File: config.mk
export PLATFORM = asap7
export DESIGN_NAME = emu_time_sched
export DESIGN_NICKNAME = d
export VERILOG_FILES = /design/src/rtl/emu_time_sched.sv
export SDC_FILE = /design/constraint.sdc
export NUM_CORES = 1
export LEC_CHECK = 0
export BUFFER_PORTS_ARGS = -buffer_cell BUFx4_ASAP7_75t_R
export CAP_MARGIN = 20
export CORE_ASPECT_RATIO = 0.7
export CORE_MARGIN = 0.5
export CORE_UTILIZATION = 45
export CORNER = WC
export CTS_BUF_LIST = BUFx8_ASAP7_75t_R BUFx16f_ASAP7_75t_R
export CTS_CLUSTER_SIZE = 40
export DETAILED_ROUTE_END_ITERATION = 8
export PLACE_DENSITY = 0.65
export SETUP_SLACK_MARGIN = 20.0
export SKIP_CTS_REPAIR_TIMING = 1
export SLEW_MARGIN = 20
export SYNTH_ARGS = -nofsm -noshare
export SYNTH_HDL_FRONTEND = slang
export SYNTH_SLANG_ARGS = --single-unit
File: constraint.sdc
# times in ps, capacitances in fF
create_clock -name emu_clk -period 3580 [get_ports emu_clk]
set_input_delay 716 -clock emu_clk [delete_from_list [all_inputs] [get_ports emu_clk]]
set_output_delay 716 -clock emu_clk [all_outputs]
set_load 0.5 [all_outputs]
File: src/rtl/emu_time_sched.sv
// Emulation timestep scheduler: grants the smallest enabled timestep request
// each cycle, clamps it so emulation time lands exactly on a programmable stop
// time, accumulates emulation time and sequences IDLE/RUN/DONE.
// The accumulator arithmetic assumes DT_WIDTH <= TIME_WIDTH.
module emu_time_sched #(
    parameter int N_REQ      = 4,
    parameter int DT_WIDTH   = 27,
    parameter int TIME_WIDTH = 40,
    parameter int DT_MAX     = 2**26
) (
    input  logic                          emu_clk,
    input  logic                          emu_rst,
    input  logic [N_REQ*DT_WIDTH-1:0]     dt_req,
    input  logic [N_REQ-1:0]              dt_req_en,
    input  logic                          start,
    input  logic                          stop,
    input  logic                          clear,
    input  logic [TIME_WIDTH-1:0]         tstop,
    input  logic                          tstop_en,
    output logic [DT_WIDTH-1:0]           emu_dt,
    output logic [TIME_WIDTH-1:0]         emu_time,
    output logic [$clog2(N_REQ+1)-1:0]    dt_src,
    output logic                          running,
    output logic                          done,
    output logic                          overflow
);

    localparam int SRC_W = $clog2(N_REQ+1);
    localparam logic [DT_WIDTH-1:0] DT_MAX_V = DT_WIDTH'(DT_MAX);
    localparam logic [SRC_W-1:0]    SRC_NONE = SRC_W'(N_REQ);

    typedef enum logic [1:0] {
        ST_IDLE,
        ST_RUN,
        ST_DONE
    } state_t;

    state_t                  state;
    logic [DT_WIDTH-1:0]     dt_next;
    logic [SRC_W-1:0]        src_next;
    logic [TIME_WIDTH-1:0]   rem;
    logic [TIME_WIDTH:0]     sum;
    logic                    hit_stop;

    // Minimum-request search followed by the stop-time clamp.
    always_comb begin
        // NOTE: every variable gets a default first so no path leaves it
        // unassigned, which would otherwise infer a latch.
        dt_next  = DT_MAX_V;
        src_next = SRC_NONE;
        rem      = '0;
        // NOTE: blocking assignments here so each loop iteration sees the
        // running minimum left by the previous one.
        for (int i = 0; i < N_REQ; i++) begin
            if (dt_req_en[i] && (dt_req[i*DT_WIDTH +: DT_WIDTH] < dt_next)) begin
                dt_next  = dt_req[i*DT_WIDTH +: DT_WIDTH];
                src_next = SRC_W'(i);
            end
        end
        if (tstop_en) begin
            rem = (tstop > emu_time) ? (tstop - emu_time) : '0;
            if (rem < TIME_WIDTH'(dt_next)) begin
                dt_next = rem[DT_WIDTH-1:0];
            end
        end
    end

    // Next time with carry-out kept, and the stop-time reached condition.
    always_comb begin
        sum      = {1'b0, emu_time} + (TIME_WIDTH+1)'(dt_next);
        hit_stop = tstop_en && (sum >= {1'b0, tstop});
    end

    // Run/pause/done sequencer with registered grant, time and status.
    always_ff @(posedge emu_clk or posedge emu_rst) begin
        // NOTE: non-blocking assignments for all state so every register
        // samples the pre-edge values regardless of statement order.
        if (emu_rst) begin
            state    <= ST_IDLE;
            emu_dt   <= '0;
            emu_time <= '0;
            dt_src   <= SRC_NONE;
            running  <= 1'b0;
            done     <= 1'b0;
            overflow <= 1'b0;
        end else if (clear) begin
            state    <= ST_IDLE;
            emu_dt   <= '0;
            emu_time <= '0;
            running  <= 1'b0;
            done     <= 1'b0;
            overflow <= 1'b0;
        end else begin
            case (state)
                ST_IDLE: begin
                    emu_dt <= '0;
                    if (start && !stop) begin
                        state   <= ST_RUN;
                        running <= 1'b1;
                    end
                end
                ST_RUN: begin
                    if (stop) begin
                        state   <= ST_IDLE;
                        running <= 1'b0;
                        emu_dt  <= '0;
                    end else begin
                        emu_dt   <= dt_next;
                        emu_time <= sum[TIME_WIDTH-1:0];
                        dt_src   <= src_next;
                        if (sum[TIME_WIDTH]) begin
                            overflow <= 1'b1;
                        end
                        if (hit_stop) begin
                            state   <= ST_DONE;
                            running <= 1'b0;
                            done    <= 1'b1;
                        end
                    end
                end
                ST_DONE: begin
                    emu_dt <= '0;
                end
                default: begin
                    state   <= ST_IDLE;
                    emu_dt  <= '0;
                    running <= 1'b0;
                    done    <= 1'b0;
                end
            endcase
        end
    end

endmodule

# == After elaboration in Yosys (flattened, before gate mapping) ==
# Index checks and enable logic that the tools add are counted.
# totals
reg_bits,75
inputBits,158
output_inout_bits,73
word_cells,78
# classes
n_addsub,2
n_lt_le_gt_ge,7
eq_ne,9
mux,35
bitwise,2
n_reduce_logical,16
# ops
operator,count
$mux 27,9
$mux 40,4
$lt 27x27->1,3
$add 40x27->41,1
$ge 41x40->1,1
$gt 40x40->1,1
$lt 40x27->1,1
$sub 40x40->40,1
$lt 27x27->1 const B,1
$mux 3,4
$reduce_and 3->1,4
$mux 1,11
$ne 3x3->1 const B,3
$mux 2,4
$logic_and 1x1->1,6
$pmux 2 s3,1
$ne 2x1->1 const B,2
$ne 4x4->1 const B,1
$reduce_bool 2->1,2
$pmux 1 s3,1
$eq 2x1->1 const B,1
$eq 2x2->1 const B,1
$logic_not 2->1,1
$ne 2x2->1 const B,1
other kinds (5),6

# == Depth between registers and ports, before layout ==
# depth
ltp_word,22
depth_mapped,54
depth_no_buf,47

# == Worst setup path after synthesis ==
# Ideal clock, no wire load.
# synth_path
kind,input -> register
from,input port dt_req[26]
to,register state[1]
setup_time_ps,33.0
arrival_ps,3023.8
t_required_ps,3547.0
setup_slack_ps,523.3
stages,50
path_buffers,8
path_cell_list,INVx4 -> BUFx12f -> OA211x2 -> OR3x1 -> AO222x2 -> AO21x1 -> AO21x1 -> BUFx4f -> NAND2x1 -> AO21x1 -> XNOR2x2 -> OR4x1 -> OR5x2 -> OR3x1 -> BUFx4f -> OA211x2 -> OR3x1 -> OA211x2 -> (+14 left out) -> OAI21x1 -> FAx1 -> OR2x2 -> AO21x1 -> OA211x2 -> OA33x2 -> AND5x1 -> OA211x2 -> OAI21x1 -> AO21x1 -> XOR2x2 -> AO221x1 -> OR5x1 -> OR5x1 -> AOI21x1 -> OA31x2 -> AO32x1 -> BUFx3
# synth_between
elab_chain_cells,20
# synth_lines
element,line,source
start: declaration,13,"input logic [N_REQ*DT_WIDTH-1:0] dt_req,"
$lt 27x27->1,55,if (dt_req_en[i] && (dt_req[i*DT_WIDTH +: DT_WIDTH] < dt_next)) begin
$logic_and 1x1->1,55,
$mux 27 (*),55,
$lt 27x27->1,55,
$logic_and 1x1->1,55,
$mux 27 (*),55,
$lt 27x27->1,55,
$logic_and 1x1->1,55,
(+4 left out),--,
$lt 40x27->1,62,if (rem < TIME_WIDTH'(dt_next)) begin
$mux 27,62,
$mux 27 (*),60,if (tstop_en) begin
$add 40x27->41 (*),70,"sum = {1'b0, emu_time} + (TIME_WIDTH+1)'(dt_next);"
$ge 41x40->1 (*),71,"hit_stop = tstop_en && (sum >= {1'b0, tstop});"
$logic_and 1x1->1 (*),71,
$ne 4x4->1 (no source line) (*),--,
$reduce_and 3->1 (no source line) (*),--,
end signal: assignment,79,state <= ST_IDLE;
end signal: assignment,87,state <= ST_IDLE;
end signal: assignment,98,state <= ST_RUN;
end: declaration,38,state_t state;
# Mark *: on every way between the ends. The rest lies on a longest branch, timed or not.
# A chain may end at the register's enable or synchronous reset.

# == Final worst setup path ==
# layout_path
from,input port dt_req_en[0]
to,register state[1]
# layout_between
elab_chain_cells,19
# layout_lines
element,line,source
start: declaration,14,"input logic [N_REQ-1:0] dt_req_en,"
$logic_and 1x1->1 (*),55,
$mux 27 (*),55,
$lt 27x27->1,55,
$logic_and 1x1->1,55,
$mux 27 (*),55,
$lt 27x27->1,55,
$logic_and 1x1->1,55,
$mux 27 (*),55,
(+3 left out),--,
$lt 40x27->1,62,
$mux 27,62,
$mux 27 (*),60,
$add 40x27->41 (*),70,
$ge 41x40->1 (*),71,
$logic_and 1x1->1 (*),71,
$ne 4x4->1 (no source line) (*),--,
$reduce_and 3->1 (no source line) (*),--,
# Marks and branches as above.

==> flow_metrics.tcl <==
set metrics [dict create \
    synthXorXnorAreaFrac_pct 12.6 \
    tightest_slew_ps 244 \
    clk_transition_reported_paths_ps 24 \
    combPwrFrac_pct 74.8 \
    drtAntennaViolNets 0 \
    p_leak_nw 3070 \
    io_pins 231 \
    cts_tree "done" \
    setup_viol 0 \
    rows 70 \
    die_w_um 28.2 \
    die_height_um 20.0 \
    cts_root_buffer "BUFx8" \
    cell_internal_pwr_w 0.0000621 \
    dr.pass1.iters 4 \
    yosys.area.top_type "DFFASRHQNx1" \
    drc_errors 0 \
    core_um2 512 \
    power_w 0.000117 \
    vias 20300 \
    overflow 0 \
    p_clk_share_pct 14.0 \
    clkLatencyLatePin_ps 83 \
    synth_compound_area_share_pct 32.1 \
    synth_top_flop_cell "DFFASRHQNx1" \
    grt_usage_pct 13.0 \
    clock_path_buffers 2 \
    drv_slew 0 \
    path_max_fanout 32 \
    htree_levels 3 \
    antennaDiodeCount 0 \
    synth_comb_area_leader "compound AO/OA/AOI/OAI gates" \
    required_ps 3629 \
    cpMaxStageDelayCell "NAND2x1" \
    endpoint_kind "flip-flop" \
    cts-buffers-inserted 9 \
    critPathTopFamily "compound AO/OA/AOI/OAI gates" \
    critPathBufInv 6 \
    critPathArrivalTime_ps 3325 \
    ir_drop_mv 0.178 \
    fin_nets 2387 \
    synth_fa_ha_area_share_pct 4.18 \
    fin_setup_tns_ps 0 \
    routed_wl_um 6280 \
    async_reset_ff_share_pct 100 \
    synth_cells 2018 \
    pwr-share-seq_pct 11.2 \
    yosys_warnings 1 \
    drive_above_1_share_pct 44.1 \
    whs_ps 82.7 \
    drt-vias-per-instance 8.45 \
    drt_iter0_markers 508 \
    post-route-period-util_pct 91.5 \
    power_per_cell_area_nw_per_um2 458 \
    start_kind "input port" \
    syn2layout_area_growth_pct 10.1 \
    avgSynthCellArea_um2 0.115 \
    cap_violations 0 \
    synthTopCellsByCount "INVx1, AND2x2, AO21x1, XNOR2x2, AND3x1" \
    fillCellCount 2779 \
    wl_per_cell_um 2.61 \
    grt_start_max_net_pins 52 \
    status "finished, final reports clean" \
    hold_path_class "flip-flop to flip-flop" \
    path_class "input port to flip-flop" \
    gp_congestion 0.614 \
    grt_pass1_wl_um 9490 \
    first_global_vias 18000 \
    die-area_um2 565 \
    synth_top_area_share_pct 12.0 \
    initial_core_util_pct 45.4 \
    io_buffers 230 \
    synth_cell_type_count 60 \
    clock_skew_ps 5.69 \
    p_sw_w 0.0000523 \
    yosys_register_bits 74 \
    critPathMaxStageDelay_ps 112 \
    fin_crit_ps 3276 \
    yosys.area_share.simple_pct 29.7 \
    synth_most_common_cell "INVx1" \
    postLayoutCoreUtil_pct 50.0 \
    swShare_pct 44.5 \
    netlist_top_cells_area "DFFASRHQNx1, XNOR2x2, AND2x2" \
    hold_violations 0 \
    yosysSeqAreaShare_pct 12.0 \
    slew-limit-headroom_pct 23.9 \
    dp_hpwl_um 5180 \
    max_freq_mhz 305 \
    syn-cell-area_um2 233 \
    cts.sinks 74 \
    rsz0062_at_grt "no" \
]
-- sequential cells by signal, indices dropped and copies added, names as in the netlist --
| signal | count |
|---|---|
| emu_time | 40 |
| emu_dt | 27 |
| done | 1 |
| dt_src | 3 |
| state | 2 |
| overflow | 1 |
-- final cells by class --
type / instances / area (um^2) / area share, %
inverter: 208 / 9.20 / 3.59
tie: 74 / 3.24 / 1.26
sequential: 74 / 28.1 / 10.9
multi-input combinational: 1609 / 183 / 71.4
tap: 176 / 5.13 / 2.00
clock inverter: 5 / 0.350 / 0.137
clock buffer: 11 / 1.92 / 0.751
timing repair buffer: 251 / 25.4 / 9.90
-- worst register-to-register path, delay by kind of cell (launching register included) --
kind	cells	stage delay, ps
AND/OR/NAND/NOR	10	541
adder cells (fa/ha/maj)	1	59
AO/OA/AOI/OAI	28	1470
buffers and inverters	2	147
XOR/XNOR	2	116
flip-flops	1	131
-- power groups by stage --
stage | Combinational, W | Sequential (W) | Clock [W]
6_report | 0.0000878 | 0.0000131 | 0.0000165
2_1_floorplan | 0.0000749 | 0.0000127 | 0
3_5_place_dp | 0.0000868 | 0.0000134 | 0
4_1_cts | 0.0000871 | 0.0000131 | 0.0000168
5_1_grt | 0.0000914 | 0.0000132 | 0.0000174
3_3_place_gp | 0.0000863 | 0.0000134 | 0
-- kinds of logic (layout without fill, tap and decap cells) --
family                     count (synthesis)  after routing
DFF                                       74             74
buffers and inverters                    334            475
and+or+nand+nor                          736            736
other                                      1             74
adders and majority gates                 73             73
xor gates and xnor gates                 183            183
AOI/OAI and AO/OA                        617            617
-- cell usage in the layout (no fill, tap or decap), drive strengths merged, types with 33 or more instances in the layout --
cell type,count
BUF,262
INV,213
AO21,140
AND2,137
AND3,126
XNOR2,124
NAND2,119
OA211,93
OR2,85
OR3,83
NOR2,77
OA21,77
DFFASRHQN,74
TIEHI,74
MAJ,71
OAI21,63
XOR2,59
AOI21,46
OAI22,39
AND4,34
AO221,33
-- stage by stage --
step / instance area (um^2) / cells / worst slack [ps]
after floorplan: 236 / 2091 / 523
after global placement: 254 / 2388 / 265
after detailed placement: 254 / 2388 / 218
after CTS: 256 / 2404 / 302
after global routing: 256 / 2408 / 230
final: 256 / 2408 / 304
-- layer usage --
layer  global-route usage [%]  routed length (um)
M7                          0                   0
M6                          0                   0
M5                       3.34                 251
M4                       2.77                 698
M3                       24.0                2810
M2                       33.6                2520
-- final timing paths --
kind / start / endpoint / slack [ps] / depth (start not counted)
setup / recovery: dt_req_en[0] / state[1] / 304 / 47
hold / removal: overflow / overflow / 83 / 1
setup reg to reg: emu_time[3] / state[1] / 1086 / 43
hold reg to reg: overflow / overflow / 83 / 1
max in group asynchronous: emu_rst / emu_time[18] / 2695 / 3
min in group asynchronous: emu_rst / emu_time[2] / 698 / 2
No activity file was read; power rests on OpenSTA's default activity.
